<file path="config.mk">
export PLATFORM = ihp-sg13g2
export DESIGN_NAME = fetch_unit
export DESIGN_NICKNAME = d
export VERILOG_FILES = /design/src/rtl/fetch_pkg.sv /design/src/rtl/fetch_fifo.sv /design/src/rtl/fetch_unit.sv
export SDC_FILE = /design/constraint.sdc
export NUM_CORES = 1
export LEC_CHECK = 0
export BUFFER_PORTS_ARGS = -buffer_cell sg13g2_buf_2
export CAP_MARGIN = 20
export CORE_ASPECT_RATIO = 1.25
export CORE_MARGIN = 22
export CORE_UTILIZATION = 59
export DETAILED_ROUTE_END_ITERATION = 16
export GPL_ROUTABILITY_DRIVEN = 0
export PLACE_DENSITY = 0.94
export SKIP_LAST_GASP = 1
export SYNTH_ARGS = -nofsm -noshare
export SYNTH_HDL_FRONTEND = slang
export SYNTH_HIERARCHICAL = 1
export SYNTH_SLANG_ARGS = --single-unit
</file>
<file path="constraint.sdc">
create_clock -name clk -period 2.6 [get_ports clk]
set_input_delay 0.39 -clock clk [delete_from_list [all_inputs] [get_ports clk]]
set_output_delay 0.39 -clock clk [all_outputs]
set_load 0.03 [all_outputs]
</file>
<file path="src/rtl/fetch_pkg.sv">
// Purpose : shared types and constants for the instruction fetch slice.
// Latency : n/a (declarations only).
// Backpressure: n/a.
package fetch_pkg;

    // Fetch sequencing: RUN issues requests, DRAIN discards responses that
    // belong to a path abandoned by a redirect.
    typedef enum logic {
        RUN   = 1'b0,
        DRAIN = 1'b1
    } state_t;

    localparam int XLEN_DEFAULT = 32;

    // Byte stride between consecutive instructions; also the fetch alignment.
    localparam int INSTR_ALIGN = 4;

endpackage

</file>
<file path="src/rtl/fetch_fifo.sv">
// Purpose : synchronous DEPTH x WIDTH queue with flush, count, full and empty.
// Latency : push visible at pop_dat one cycle later; pop_dat is combinational from head.
// Backpressure: push while full and pop while empty are ignored; flush wins over both.
//
// Ports:
//   clk, rst            clock and synchronous active-high reset
//   push, push_dat      write one entry at the tail
//   pop                 retire the head entry
//   flush               empty the queue this cycle
//   pop_dat             head entry (valid when !empty)
//   count, full, empty  occupancy status
module fetch_fifo #(
    parameter int WIDTH = 64,
    parameter int DEPTH = 4
) (
    input  logic                     clk,
    input  logic                     rst,
    input  logic                     push,
    input  logic [WIDTH-1:0]         push_dat,
    input  logic                     pop,
    input  logic                     flush,
    output logic [WIDTH-1:0]         pop_dat,
    output logic [$clog2(DEPTH):0]   count,
    output logic                     full,
    output logic                     empty
);

    localparam int AW = $clog2(DEPTH);
    localparam int CW = AW + 1;

    logic [WIDTH-1:0] mem [DEPTH];
    logic [AW-1:0]    wptr;
    logic [AW-1:0]    rptr;
    logic             do_push;
    logic             do_pop;

    assign full    = (count == CW'(DEPTH));
    assign empty   = (count == '0);
    assign do_push = push && !full;
    assign do_pop  = pop && !empty;
    assign pop_dat = mem[rptr];

    // Storage carries no reset; validity is tracked by count alone.
    always_ff @(posedge clk) begin
        if (do_push) begin
            mem[wptr] <= push_dat;
        end
    end

    // DEPTH is a power of two, so the pointers wrap naturally.
    always_ff @(posedge clk) begin
        if (rst || flush) begin
            wptr  <= '0;
            rptr  <= '0;
            count <= '0;
        end else begin
            if (do_push) begin
                wptr <= wptr + AW'(1);
            end
            if (do_pop) begin
                rptr <= rptr + AW'(1);
            end
            if (do_push && !do_pop) begin
                count <= count + CW'(1);
            end else if (!do_push && do_pop) begin
                count <= count - CW'(1);
            end
        end
    end

endmodule

</file>
<file path="src/rtl/fetch_unit.sv">
// Purpose : instruction fetch with credit-limited requests, in-order queue and redirect flush.
// Latency : request address combinational from fetch_pc; response reaches out_* one cycle later.
// Backpressure: requests stop when queued + in-flight reaches DEPTH; out_ready stalls the queue head.
//
// Ports:
//   clk, rst                       clock and synchronous active-high reset
//   imem_req_valid/ready/addr      fetch request channel (word aligned)
//   imem_rsp_valid/data            in-order instruction return, no backpressure
//   out_valid/ready/instr/pc       decoded-side instruction stream
//   redirect_valid/pc              taken branch/jump: flush and refetch from redirect_pc
module fetch_unit
    import fetch_pkg::*;
#(
    parameter int              XLEN     = XLEN_DEFAULT,
    parameter int              DEPTH    = 4,
    parameter logic [XLEN-1:0] RESET_PC = '0
) (
    input  logic            clk,
    input  logic            rst,
    output logic            imem_req_valid,
    input  logic            imem_req_ready,
    output logic [XLEN-1:0] imem_req_addr,
    input  logic            imem_rsp_valid,
    input  logic [XLEN-1:0] imem_rsp_data,
    output logic            out_valid,
    input  logic            out_ready,
    output logic [XLEN-1:0] out_instr,
    output logic [XLEN-1:0] out_pc,
    input  logic            redirect_valid,
    input  logic [XLEN-1:0] redirect_pc
);

    localparam int              CW         = $clog2(DEPTH) + 1;
    localparam logic [XLEN-1:0] STEP       = XLEN'(INSTR_ALIGN);
    localparam logic [XLEN-1:0] ALIGN_MASK = XLEN'(INSTR_ALIGN - 1);

    state_t          state;
    logic [XLEN-1:0] fetch_pc;
    logic [XLEN-1:0] rsp_pc;
    logic [XLEN-1:0] target;
    logic [CW-1:0]   inflight;
    logic [CW-1:0]   stale;
    logic [CW-1:0]   eff_inflight;
    logic [CW-1:0]   q_count;
    logic            q_full;
    logic            q_empty;
    logic [CW:0]     occupancy;
    logic [XLEN-1:0] redirect_aligned;
    logic            accept;
    logic            rsp_take;
    logic            q_push;
    logic            q_pop;
    logic [2*XLEN-1:0] q_head;

    assign redirect_aligned = redirect_pc & ~ALIGN_MASK;

    // Queue slots already filled plus responses still owed; one extra bit so
    // the sum cannot wrap before the compare.
    assign occupancy      = {1'b0, q_count} + {1'b0, inflight};
    assign imem_req_valid = (state == RUN) && (occupancy < (CW + 1)'(DEPTH));
    assign imem_req_addr  = fetch_pc;

    assign accept   = imem_req_valid && imem_req_ready;
    // A response with nothing outstanding cannot belong to us (e.g. a request
    // issued before reset), so it is dropped without touching any counter.
    assign rsp_take = imem_rsp_valid && (inflight != '0);

    // Redirect kills this cycle's response and pop; responses in DRAIN are stale.
    assign q_push = rsp_take && (state == RUN) && !redirect_valid && !q_full;
    assign q_pop  = out_valid && out_ready && !redirect_valid;

    // Outstanding count after this cycle's accept and response are applied.
    always_comb begin
        eff_inflight = inflight;
        if (accept && !rsp_take) begin
            eff_inflight = inflight + CW'(1);
        end else if (!accept && rsp_take) begin
            eff_inflight = inflight - CW'(1);
        end
    end

    always_ff @(posedge clk) begin
        if (rst) begin
            state    <= RUN;
            fetch_pc <= RESET_PC;
            rsp_pc   <= RESET_PC;
            target   <= RESET_PC;
            inflight <= '0;
            stale    <= '0;
        end else begin
            inflight <= eff_inflight;
            case (state)
                RUN: begin
                    if (redirect_valid) begin
                        if (eff_inflight == '0) begin
                            fetch_pc <= redirect_aligned;
                            rsp_pc   <= redirect_aligned;
                        end else begin
                            // Every request still owed, including one accepted
                            // right now, returns on the abandoned path.
                            state  <= DRAIN;
                            target <= redirect_aligned;
                            stale  <= eff_inflight;
                        end
                    end else begin
                        if (accept) begin
                            fetch_pc <= fetch_pc + STEP;
                        end
                        if (rsp_take) begin
                            rsp_pc <= rsp_pc + STEP;
                        end
                    end
                end
                DRAIN: begin
                    if (redirect_valid) begin
                        target <= redirect_aligned;
                    end
                    if (rsp_take) begin
                        stale <= stale - CW'(1);
                        if (stale == CW'(1)) begin
                            // A redirect arriving on the final stale response
                            // must still take effect.
                            state    <= RUN;
                            fetch_pc <= redirect_valid ? redirect_aligned : target;
                            rsp_pc   <= redirect_valid ? redirect_aligned : target;
                        end
                    end
                end
                default: begin
                    state <= RUN;
                end
            endcase
        end
    end

    fetch_fifo #(
        .WIDTH (2 * XLEN),
        .DEPTH (DEPTH)
    ) u_queue (
        .clk      (clk),
        .rst      (rst),
        .push     (q_push),
        .push_dat ({rsp_pc, imem_rsp_data}),
        .pop      (q_pop),
        .flush    (redirect_valid),
        .pop_dat  (q_head),
        .count    (q_count),
        .full     (q_full),
        .empty    (q_empty)
    );

    assign out_valid = !q_empty;
    assign out_pc    = q_head[2*XLEN-1:XLEN];
    assign out_instr = q_head[XLEN-1:0];

endmodule

</file>
==> impl_results.md, run 1 <==
* Outcome: complete, no violations
* CTS root buffer: buf_8
* First-pass iteration count of the detailed router at 5
* CTS Buf Count at 55
* Startpoint of the most critical hold path: redirect_pc[28]
* Crit share post-route at 0.864
* First-pass GRT wire length at 105,000 microns
* Final worst clock skew at 7.86 ps
* Post-synth top flop: dfrbpq_1
* Standby leakage power at 1.36 uW
* Transition time of the tightest slew-check pin at 431 ps
* RSZ-0062 raised after global routing: no
* Number of max-fanout violations in the final report at 0
* Area Growth Syn to Fin at 17.6%
* Sequential share of power at 0.570
* Most frequent CP cell: nor3_1
* Summed negative setup slack over all endpoints at 0 ps
* Clock group share of total power at 0.303
* Depth of the most critical reg-to-reg path at 9
* Hold Path End: target[28]$_SDFFE_PP0P_
* Series of cell instances along the critical path: or3_2 > nand2_1 > nor3_1 > o21ai_1 > nor3_1 > buf_2 > buf_4 > buf_1 > mux2_1
* Number of vias after detailed routing at 14,100
* Final number of hold-violating endpoints at 0
* Post-layout util at 0.700
* Grt total ovfl at 0
* Launching point of the worst reg2reg path: inflight[2]$_SDFF_PP0_
* Clock sinks at 366
* Worst skew pair latency at 330 ps
* Hold-fix buffer count after cts at 0
* Leading cell types by total area after synthesis: dfrbpq_1, mux2_1, mux4_1, o21ai_1, nand2_1
* Crit-path slowest cell: nor3_1
* Slew Limit Headroom at 0.828
* Number of I/O pins at 168
* Count of routing violations after the opening detailed-route iteration at 1,253
* Post-CTS resize count at 0
* Data required time of the worst path at 2790 ps
* Metal2 WL at 38,800 microns
* FP Rows at 70
* # Post-CTS Setup Buffers at 0
* Max-slew violations at 0
* Switching part of the total power at 0.198
* Antenna violations before repair at 0
* Power Density at 380 nW/um^2
* Library cell with the largest summed area after synthesis: dfrbpq_1
* Final setup violating endpoints at 0
* Peak ir drop on the vdd network at 9.42 mV
* Nets at 2,229
* Remaining DRCs at 0
* Critical path buffer and inverter count at 3
* Maximum fanout encountered on the critical timing path at 8
* FF-to-FF End: u_queue/mem[0][14]$_DFFE_PP_
* Syn Inst Count at 1,531
* Average via count per standard cell at 6.52
* H-Tree Level Count at 3
* Max-cap viol count at 0
* Average size of a mapped cell at 21.9 sq um
* Antenna diode count at 0
* Vias in the first global route at 13,800
* Crit. End Element: register
* Detail Placement HPWL at 51,200 microns
* Tap cell instance count at 0
* Number of distinct library cells after synthesis at 42
* Net Switching at 2970 uW
* Number of buffers between clock root and the deepest sink at 3
* Register area share after synthesis at 0.534
* Number of buffer cells added on primary ports at 165
* Detailed-route wire length at 70,100 microns
* Post-DRT Antenna Nets at 0
* Arr. time, crit path at 2440 ps
* Overall routing resource usage at 0.113
* Number of instances on the worst hold path at 3
* Hold_ws at 246 ps
* Largest net degree at the start of global routing at 9
* Pwr Total at 15,000 uW
* Slack of the worst reg-to-reg path at 350 ps
* Metal4 routed wirelength at 3470 microns
* Total Metal3 wirelength after detailed routing at 27,800 microns
* Proportion of netlist area held by the largest area contributor at 0.534
* DR WL/cell at 32.5 microns
* Initial core utilization at 0.595
* Full die area at 79,900 sq um
* Share of power burned in combinational logic at 0.127
* Tmin final at 2250 ps
* Internal at 12,000 uW
* Share of layout cells above drive strength 1 at 0.130
* Floorplan core area at 56,400 sq um
* Summed instance area of the synthesized netlist at 33,500 sq um
* Flip-flop and latch count after synthesis at 366
* Worst hold-check path type: in2reg
* Worst setup path class: reg2reg
* Critical path launch point type: register
* Leading cell types in the layout, fill and taps excluded: dfrbpq_1, tiehi, mux2_1, buf_2, buf_1
* Die span in x at 257 microns
* Largest stage delay on the critical path at 280 ps
* Vertical die dimension at 311 microns
* Max Freq at 0.445 GHz
* CTS tree: built
* CP delay by family, top: simple AND/OR/NAND/NOR gates
* Warnings, synthesis at 4
* Clock-pin slew on the worst setup and hold paths at 30 ps
-- power by group through the flow --
stage                     Sequential, uW  Combinational, uW  Clock, uW
after CTS                           8540               1900       4550
final                               8550               1910       4540
after floorplan                     8530               1310          0
after detailed placement            8580               1860          0
after global routing                8580               2050       4720
after global placement              8540               1790          0
-- flip-flops by register name (all words and copies together), names as in the netlist, named ones only --
register and count:
inflight 3, u_queue/rptr 2, stale 3, u_queue/count 3, u_queue/wptr 2, state 1, target 32, u_queue/mem 256
imem_req_addr 32, rsp_pc 30
-- routing by layer --
layer | up-vias | part of all wire | GRT usage
Metal2 | 6686 | 0.55 | 0.309
Metal3 | 607 | 0.40 | 0.157
Metal4 | 9 | 0.050 | 0.00275
Metal1 | 6771 | - | -
Metal5 | - | 0.00046 | 0
-- how the worst max path moves through the flow --
stage / cells past startpoint / end / startpoint / slack (ps)
after floorplan: 13 / u_queue/mem[1][38]$_DFFE_PP_ / redirect_valid / 640
after global placement: 8 / u_queue/mem[2][38]$_DFFE_PP_ / redirect_valid / 500
after detailed placement: 9 / u_queue/mem[2][23]$_DFFE_PP_ / redirect_valid / 390
after CTS: 9 / u_queue/mem[0][14]$_DFFE_PP_ / inflight[2]$_SDFF_PP0_ / 440
after global routing: 9 / u_queue/mem[0][14]$_DFFE_PP_ / inflight[2]$_SDFF_PP0_ / 210
final: 9 / u_queue/mem[0][14]$_DFFE_PP_ / inflight[2]$_SDFF_PP0_ / 350
-- area by class of cell --
| class | count | area [sq um] |
|---|---|---|
| clock buffers | 57 | 2390 |
| clock inverters | 1 | 7.26 |
| fillers | 2230 | 16900 |
| inverters | 31 | 169 |
| multi-input cells | 1009 | 13500 |
| flip-flops and latches | 366 | 17900 |
| tie cells | 366 | 2660 |
| repair buffers | 330 | 2760 |
-- worst register-to-register path: cells and delay by family (launching register included) --
kind / cells / stage delay (ps)
compound gates: 1 / 200
buf+inv: 3 / 640
flops: 1 / 260
mux: 1 / 260
simple gates: 4 / 780
-- cells in the mapped netlist (all sizes together), types with 3 or more instances --
master  instances
a21o           18
a21oi         121
a221oi          4
a22oi          19
and2           22
and3            8
and4            5
buf           123
dfrbpq        366
inv            31
mux2          258
mux4           64
nand2         138
nand2b         19
nand3          33
nand3b          4
nand4          17
nor2           56
nor2b          21
nor3           41
nor4           20
o21ai         116
or2             9
or3             6
or4             5
xnor2           3
-- cells by family (layout without fill, tap and decap cells) --
logic type,count (synthesis),in the layout,share of synthesized area
AND/OR/NAND/NOR,404,404,0.107
flip-flops,366,366,0.534
multiplexers,322,322,0.212
AO/OA/AOI/OAI,278,278,0.0821
buffers and inverters,154,419,0.0617
XOR/XNOR,5,5,0.00216
other,2,366,0.000433
-- through the flow --
stage / instance area [sq um] / std cells / setup WS, ps
3_5_place_dp: 37100 / 2102 / 389
4_1_cts: 39400 / 2160 / 437
5_1_grt: 39400 / 2160 / 208
6_report: 39400 / 2160 / 353
2_1_floorplan: 36200 / 1895 / 644
3_3_place_gp: 37100 / 2102 / 501
No activity file was read; power rests on OpenSTA's default activity.
==> run 2: changes to the inputs <==
--- a/config.mk
+++ b/config.mk
@@ -9,12 +9,10 @@
 export CAP_MARGIN = 20
 export CORE_ASPECT_RATIO = 1.25
 export CORE_MARGIN = 22
-export CORE_UTILIZATION = 59
+export CORE_UTILIZATION = 60
 export DETAILED_ROUTE_END_ITERATION = 16
 export GPL_ROUTABILITY_DRIVEN = 0
-export PLACE_DENSITY = 0.94
-export SKIP_LAST_GASP = 1
+export PLACE_DENSITY = 0.95
 export SYNTH_ARGS = -nofsm -noshare
 export SYNTH_HDL_FRONTEND = slang
-export SYNTH_HIERARCHICAL = 1
 export SYNTH_SLANG_ARGS = --single-unit
==> run 2 against run 1 <==
Against the previous run:
- wire length is 0.74% lower
- maximum frequency grew 4.8%
- combinational power fell by 18%
- largest cell class unchanged
- largest power group unchanged
==> impl_results.md, run 2 <==
* Outcome: complete, no violations
* Final number of hold-violating endpoints at 0 (unchanged)
* Crit. End Element: output pin
* Flip-flop count of the largest register, all copies and words added at 256 (unchanged)
* Overall routing resource usage at 0.115 (+0.00138)
* Layout Cells excl Fill at 2,162 (+0.093%)
* # Post-CTS Setup Buffers at 0 (unchanged)
* RSZ-0062 raised after global routing: no
* Number of buffers between clock root and the deepest sink at 3 (unchanged)
* Die span in x at 256 microns (-0.59%)
* FP Rows at 69 (-1.4%)
* CTS root buffer: buf_8
* Remaining DRCs at 0 (unchanged)
* Hold-fix buffer count after cts at 0 (unchanged)
* Flip-flop and latch count after synthesis at 366 (unchanged)
* Warnings, synthesis at 1 (-3)
* Antenna diode count at 0 (unchanged)
* Leading cell types in the layout, fill and taps excluded: dfrbpq_1, tiehi, mux2_1, buf_2, nand2_1
* Tap cell instance count at 0 (unchanged)
* Number of buffer cells added on primary ports at 165 (unchanged)
* Most numerous cell types in the synthesized netlist: dfrbpq_1, mux2_1, nand2_1
* First-pass iteration count of the detailed router at 5 (unchanged)
* Peak ir drop on the vdd network at 11.0 mV (+17%)
* H-Tree Level Count at 3 (unchanged)
* Slack of the worst reg-to-reg path at 580 ps (+230 ps)
* Power Density at 369 nW/um^2 (-3.0%)
* Vias in the first global route at 14,200 (+2.4%)
* Max Freq at 0.467 GHz (+4.8%)
* Grt total ovfl at 0 (unchanged)
* Crit share post-route at 0.824 (-0.0399)
* Post-synth top flop: dfrbpq_1
* Count of routing violations after the opening detailed-route iteration at 1,061 (-15%)
* CTS Buf Count at 55 (unchanged)
* Leading cell types by total area after synthesis: dfrbpq_1, mux2_1, mux4_1, nand2_1, o21ai_1
* Cell area after placement at 36,800 sq um (-0.66%)
* Cell count after placement at 2,104 (+0.095%)
* Share of layout cells above drive strength 1 at 0.116 (-0.0140)
* Nets at 2,231 (+0.090%)
* Worst hold-check path type: in2reg
* Critical path launch point type: register
* Number of vias after detailed routing at 14,000 (-0.35%)
* Standby leakage power at 1.28 uW (-5.5%)
* Summed negative setup slack over all endpoints at 0 ps (unchanged)
* Tmin final at 2140 ps (-104 ps)
* Reg with most FFs: u_queue.mem
* Detailed-route wire length at 69,600 microns (-0.74%)
* Summed instance area of the synthesized netlist at 33,600 sq um (+0.24%)
* Final worst clock skew at 10.6 ps (+2.78 ps)
* Clock-pin slew on the worst setup and hold paths at 30 ps (about the same)
* Count leader, synth: dfrbpq_1
* Number of max-fanout violations in the final report at 0 (unchanged)
* Final setup violating endpoints at 0 (unchanged)
* Number of distinct library cells after synthesis at 37 (-12%)
* Syn Inst Count at 1,614 (+5.4%)
* Final cell area excluding filler cells at 39,200 sq um (-0.62%)
* Post-layout util at 0.712 (+0.0121)
* Max-cap viol count at 0 (unchanged)
* Worst setup path class: reg2out
* Slew Limit Headroom at 0.811 (-0.0176)
* Average size of a mapped cell at 20.8 sq um (-4.9%)
* Clock sinks at 366 (unchanged)
* Max-slew violations at 0 (unchanged)
* Register area share after synthesis at 0.533 (-0.00127)
* Data required time of the worst path at 2210 ps (-580 ps)
* Initial core utilization at 0.610 (+0.0156)
* Detail Placement HPWL at 51,100 microns (-0.23%)
* Arr. time, crit path at 1750 ps (-690 ps)
* CTS tree: built
* Area Growth Syn to Fin at 16.6%
* First-pass GRT wire length at 105,000 microns (about the same)
* Proportion of netlist area held by the largest area contributor at 0.533 (-0.00127)
* Leading registers by flop count: u_queue.mem (256), target (32)
* Maximum fanout encountered on the critical timing path at 8 (unchanged)
* Post-DRT Antenna Nets at 0 (unchanged)
* DR WL/cell at 32.2 microns (-0.83%)
* Vertical die dimension at 309 microns (-0.62%)
* Number of I/O pins at 168 (unchanged)
* Transition time of the tightest slew-check pin at 475 ps (+44.0 ps)
* Full die area at 78,900 sq um (-1.2%)
* Antenna violations before repair at 0 (unchanged)
* Floorplan core area at 55,100 sq um (-2.3%)
* Post-CTS resize count at 0 (unchanged)
* Pwr Total at 14,500 uW (-3.6%)
* Average via count per standard cell at 6.49 (-0.44%)
* Library cell with the largest summed area after synthesis: dfrbpq_1
* Largest net degree at the start of global routing at 9 (unchanged)
* Worst skew pair latency at 330 ps (about the same)
## run 2: cell types whose count changed in the layout (fill, tap and decap cells not counted), sizes merged, moves of 5 or more
cell    change
nand2      +28
mux2       -21
nand3      -17
buf        -12
o21ai      +11
nor4       -10
a21oi       +9
a221oi      +8
and4        +5
nor2        -5
## run 2: final cells by class
type / instances / area [sq um]
clock inverters: 1 / 7.26
inverters: 32 / 174
fillers: 2185 / 15900
tie cells: 366 / 2660
clock buffers: 57 / 2390
repair buffers: 318 / 2630
flip-flops and latches: 366 / 17900
multi-input cells: 1022 / 13400
## run 2: metal layers
| metal | GRT usage | vias up | routed length (microns) | share of wire |
|---|---|---|---|---|
| Metal2 | 0.313 | 6597 | 38200 | 0.55 |
| Metal3 | 0.157 | 635 | 27100 | 0.39 |
| Metal5 | 0 | - | 23 | 0.00033 |
| Metal4 | 0.00606 | 5 | 4240 | 0.061 |
| Metal1 | - | 6787 | - | - |
## run 2: logic make-up (layout without fill, tap and decap cells)
group / count (synthesis) / count (layout) / share of synthesized area
AO/OA/AOI/OAI: 310 / 310 / 0.0895
XOR/XNOR: 7 / 7 / 0.00302
multiplexers: 301 / 301 / 0.200
other: 1 / 366 / 0.000216
flip-flops: 366 / 366 / 0.533
AND/OR/NAND/NOR: 404 / 404 / 0.106
buffers and inverters: 225 / 408 / 0.0677
## run 2: final timing paths
kind	startpoint	depth (start not counted)	end
setup / recovery	register	4	out_instr[14]
hold / removal	redirect_pc[3]	3	target[3]$_SDFFE_PP0P_
setup reg to reg	state$_SDFF_PP0_	8	u_queue.mem[0][63]$_DFFE_PP_
hold reg to reg	target[0]$_SDFFE_PP0P_	1	target[0]$_SDFFE_PP0P_
## run 2: where the power goes
group,switching (uW),total (uW),internal (uW)
Combinational,896,1570,675
Sequential,187,8340,8160
Clock,1620,4540,2920
Total,2700,14500,11800
## run 2: through the flow
step | hold slack, ps | setup WS (ps)
after floorplan | 255 | 1000
after global placement | 265 | 455
after detailed placement | 271 | 337
after CTS | 211 | 413
after global routing | 205 | 353
final | 243 | 457
## run 2: worst max-delay path, stage by stage, from the launching register on
cell,delay (ps)
dfrbpq_1,310
buf_4,210
buf_1,380
mux4_1,380
buf_2,140
==> run 3: changes to the inputs <==
--- a/config.mk
+++ b/config.mk
@@ -5,14 +5,15 @@
 export SDC_FILE = /design/constraint.sdc
 export NUM_CORES = 1
 export LEC_CHECK = 0
+export ABC_AREA = 1
 export BUFFER_PORTS_ARGS = -buffer_cell sg13g2_buf_2
 export CAP_MARGIN = 20
 export CORE_ASPECT_RATIO = 1.25
 export CORE_MARGIN = 22
-export CORE_UTILIZATION = 60
+export CORE_UTILIZATION = 59
 export DETAILED_ROUTE_END_ITERATION = 16
 export GPL_ROUTABILITY_DRIVEN = 0
-export PLACE_DENSITY = 0.95
+export PLACE_DENSITY = 0.94
 export SYNTH_ARGS = -nofsm -noshare
 export SYNTH_HDL_FRONTEND = slang
 export SYNTH_SLANG_ARGS = --single-unit
==> constraint.sdc (replaced) <==
create_clock -name clk -period 2 [get_ports clk]
set_input_delay 0.3 -clock clk [delete_from_list [all_inputs] [get_ports clk]]
set_output_delay 0.3 -clock clk [all_outputs]
set_load 0.03 [all_outputs]
==> run 3 against run 2 <==
Against the previous run:
- the run now ends with negative setup slack unresolved
- clock skew fell by 2.1 ps
- sequential power rose by 52%
- combinational power rose to 4.1 times the previous value
- sequential share of layout area fell by 1.5 points
- synthesized cell count rose by 27%
- global-route usage rose by 0.60 points
- design area rose by 3.4%
- highest routed layer unchanged
==> impl_results.md, run 3 <==
* Outcome: finished with violations
* Failing checks: negative setup slack
* Antenna diode count at 0 (unchanged)
* Multi-input gate area at 12,000 sq um (-10%)
* Worst setup path class: reg2reg
* Average via count per standard cell at 6.12 (-5.6%)
* Metal4 Resource Use GR at 0.0106 (+0.00452)
* Clock-pin slew on the worst setup and hold paths at 30 ps (about the same)
* Sequential share of power at 0.508 (-0.069)
* Summed instance area of the synthesized netlist at 31,800 sq um (-5.4%)
* Overall routing resource usage at 0.121 (+0.00603)
* Remaining DRCs at 0 (unchanged)
* Transition time of the tightest slew-check pin at 265 ps (-209 ps)
* Grt total ovfl at 0 (unchanged)
* Power Density at 615 nW/um^2 (+67%)
* Post-layout util at 0.760 (+0.0488)
* Number of I/O pins at 168 (unchanged)
* Die span in x at 252 microns (-1.6%)
* Internal at 18,200 uW (+55%)
* Crit. End Element: register
* Average size of a mapped cell at 15.5 sq um (-26%)
* Largest net degree at the start of global routing at 9 (unchanged)
* Post-DRT Antenna Nets at 0 (unchanged)
* Tap cell instance count at 0 (unchanged)
* Critical path launch point type: register
* Max-cap viol count at 0 (unchanged)
* Vias in the first global route at 16,500 (+17%)
* Worst hold-check path type: in2reg
* Max Freq at 0.410 GHz
* H-Tree Level Count at 3 (unchanged)
* CTS tree: built
* CTS root buffer: buf_8
* Clock sinks at 366 (unchanged)
* RSZ-0062 raised after global routing: yes
* Final setup violating endpoints at 30 (+30)
* Floorplan core area at 53,300 sq um (-3.2%)
* Count leader, synth: nand2_1
* Nets at 2,921 (+31%)
* Detail Placement HPWL at 52,500 microns (+2.9%)
* Arr. time, crit path at 2630 ps (+880 ps)
* Fin worst setup slack at -439 ps (-896 ps)
* Data required time of the worst path at 2190 ps (-20 ps)
* Worst skew pair latency at 320 ps (about the same)
* Library cell with the largest summed area after synthesis: dfrbpq_1
* First-pass iteration count of the detailed router at 5 (unchanged)
* Pwr Total at 24,900 uW (+72%)
* Number of buffer cells added on primary ports at 165 (unchanged)
* Flip-flop and latch count after synthesis at 366 (unchanged)
* Tmin final at 2440 ps
* DR WL/cell at 25.7 microns (-20%)
* Net Switching at 6750 uW (+150%)
* Peak ir drop on the vdd network at 20.0 mV (+81%)
* FP Rows at 68 (-1.4%)
* Count of fill cells added during filler insertion at 2,048 (-6.3%)
* Area Growth Syn to Fin at 27.4%
* Final worst clock skew at 8.57 ps (-2.07 ps)
* Area of all sequential standard cells at 17,900 sq um (+0.11%)
* Crit share post-route at 1.22
* Max-slew violations at 0 (unchanged)
* Standby leakage power at 1.10 uW (-14%)
* Leading registers by flop count: u_queue.mem (256), target (32)
* Antenna violations before repair at 0 (unchanged)
* Number of vias after detailed routing at 17,500 (+25%)
* Switching part of the total power at 0.271 (+0.0839)
* Number of buffers between clock root and the deepest sink at 3 (unchanged)
* Initial core utilization at 0.597 (-0.0137)
* Warnings, synthesis at 1 (unchanged)
* Clock group share of total power at 0.236 (-0.078)
* Global-route Metal2 utilization at 0.319 (+0.00512)
* Post-synth top flop: dfrbpq_1
* Leading cell types in the layout, fill and taps excluded: nand2_1, tiehi, o21ai_1, dfrbpq_1, buf_1
* Full die area at 76,400 sq um (-3.2%)
* Depth of the most critical reg-to-reg path at 22 (+14)
* FF-to-FF End: imem_req_addr[30]$_SDFFE_PP0P_
* Launching point of the worst reg2reg path: imem_req_addr[4]$_SDFFE_PP0P_
* Flip-flop count of the largest register, all copies and words added at 256 (unchanged)
* Commonest non-fill, non-tap cell in the layout: nand2_1
* Hold Path End: target[20]$_SDFFE_PP0P_
* CTS Buf Count at 55 (unchanged)
* Slack of the worst reg-to-reg path at -440 ps (-1020 ps)
* Share of layout cells above drive strength 1 at 0.131 (+0.0154)
* Startpoint of the most critical hold path: redirect_pc[20]
* Setup slack at placement at -305 ps (-642 ps)
* GRT Metal3 Usage at 0.169 (+0.0114)
* Detailed-route wire length at 73,200 microns (+5.1%)
* Number of distinct library cells after synthesis at 30 (-19%)
* Vertical die dimension at 304 microns (-1.6%)
* Maximum fanout encountered on the critical timing path at 3 (-5)
* Most numerous cell types in the synthesized netlist: nand2_1, dfrbpq_1, o21ai_1
* Final number of hold-violating endpoints at 0 (unchanged)
* Register area share after synthesis at 0.564 (+0.0305)
* Share of power burned in combinational logic at 0.257 (+0.148)
* Proportion of netlist area held by the largest area contributor at 0.564 (+0.0305)
* Syn Inst Count at 2,054 (+27%)
* Leading cell types by total area after synthesis: dfrbpq_1, nand2_1, o21ai_1, a21oi_1, buf_1
* Slew Limit Headroom at 0.894 (+0.0835)
* Count of routing violations after the opening detailed-route iteration at 1,385 (+31%)
* Reg with most FFs: u_queue.mem
* Number of max-fanout violations in the final report at 0 (unchanged)
* Number of instances on the worst hold path at 3 (unchanged)
* Global routing's busiest layer: Metal2
* First-pass GRT wire length at 110,000 microns (+4.8%)
==> run 3: cell count changes in the layout (fill, tap and decap cells not counted), sizes merged, moves of 28 or more <==
cell	change
nand2	+310
nand3	+28
mux4	-64
a21oi	+107
a22oi	+56
nor2	+33
inv	+137
mux2	-236
buf	+206
o21ai	+238
==> run 3: what timing repair did <==
action | 4_1_cts | 5_1_grt
pin swaps | 14 | 35
setup buffers | 68 | 36
setup endpoints to repair | 50 | 154
resized for setup | 23 | 64
hold buffers | 0 | 0
==> run 3: cell families (layout without fill, tap and decap cells) <==
family,count (synthesis),after routing,synth area share
compound gates,703,703,0.209
simple gates,660,660,0.160
flops,366,366,0.564
buf+inv,318,751,0.0636
xor+xnor,5,5,0.00228
other cells,1,366,0.000228
mux,1,1,0.000570
==> run 3: worst max path at each step <==
stage	start	to	depth (start not counted)
final	imem_req_addr[4]$_SDFFE_PP0P_	imem_req_addr[30]$_SDFFE_PP0P_	22
after global routing	imem_req_addr[4]$_SDFFE_PP0P_	imem_req_addr[30]$_SDFFE_PP0P_	22
after CTS	imem_req_addr[2]$_SDFFE_PP0P_	imem_req_addr[30]$_SDFFE_PP0P_	21
after detailed placement	imem_req_addr[4]$_SDFFE_PP0P_	imem_req_addr[29]$_SDFFE_PP0P_	20
after global placement	imem_req_addr[4]$_SDFFE_PP0P_	imem_req_addr[29]$_SDFFE_PP0P_	20
after floorplan	imem_req_addr[2]$_SDFFE_PP0P_	imem_req_addr[29]$_SDFFE_PP0P_	20
==> run 3: per-layer routing <==
metal / up-vias / share of wire / wire length [microns]
Metal2: 8014 / 0.52 / 38000
Metal3: 984 / 0.39 / 28800
Metal4: 6 / 0.087 / 6370
Metal1: 8458 / - / -
Metal5: - / 0.00033 / 24
==> run 3: area by class of cell <==
class | count | area share
clock buffers | 57 | 0.0590
clock inverters | 1 | 0.000179
inverters | 169 | 0.0239
multi-input cells | 1369 | 0.297
flip-flops and latches | 366 | 0.443
tie cells | 366 | 0.0655
repair buffers | 524 | 0.112
==> run 3: stage by stage <==
step                area (sq um)  cells  hold slack, ps  TNS [ps]
floorplan                  34600   2419             265     -2900
global placement           37200   2727             274      -932
detailed placement         37200   2727             277     -2990
CTS                        40200   2849             166     -2400
global route               40500   2852             152    -11330
finish                     40500   2852             192     -5190
==> run 3: critical path, cell delays in order, from the launching register on <==
cell,delay [ps]
dfrbpq_2,190
nand3_1,110
nor2_2,90
nand2_2,60
nor2_2,60
nand3_1,140
nor2_2,100
nand2_2,70
nor2_2,60
nand3_1,100
buf_2,110
nor2_2,80
nand2_2,70
nor2_2,60
nand3_1,120
nor3_2,100
nand4_1,160
nor3_2,180
buf_2,140
nand3_1,100
nand2_1,50
nand3_1,70
a21oi_1,80
==> run 3: power groups by stage <==
| stage | combinational [uW] | sequential (uW) | clock [uW] |
|---|---|---|---|
| 2_1_floorplan | 3430 | 12700 | 0 |
| 3_3_place_gp | 5360 | 12600 | 0 |
| 3_5_place_dp | 5640 | 12700 | 0 |
| 4_1_cts | 5780 | 12600 | 5890 |
| 5_1_grt | 6940 | 12700 | 6140 |
| 6_report | 6390 | 12700 | 5880 |
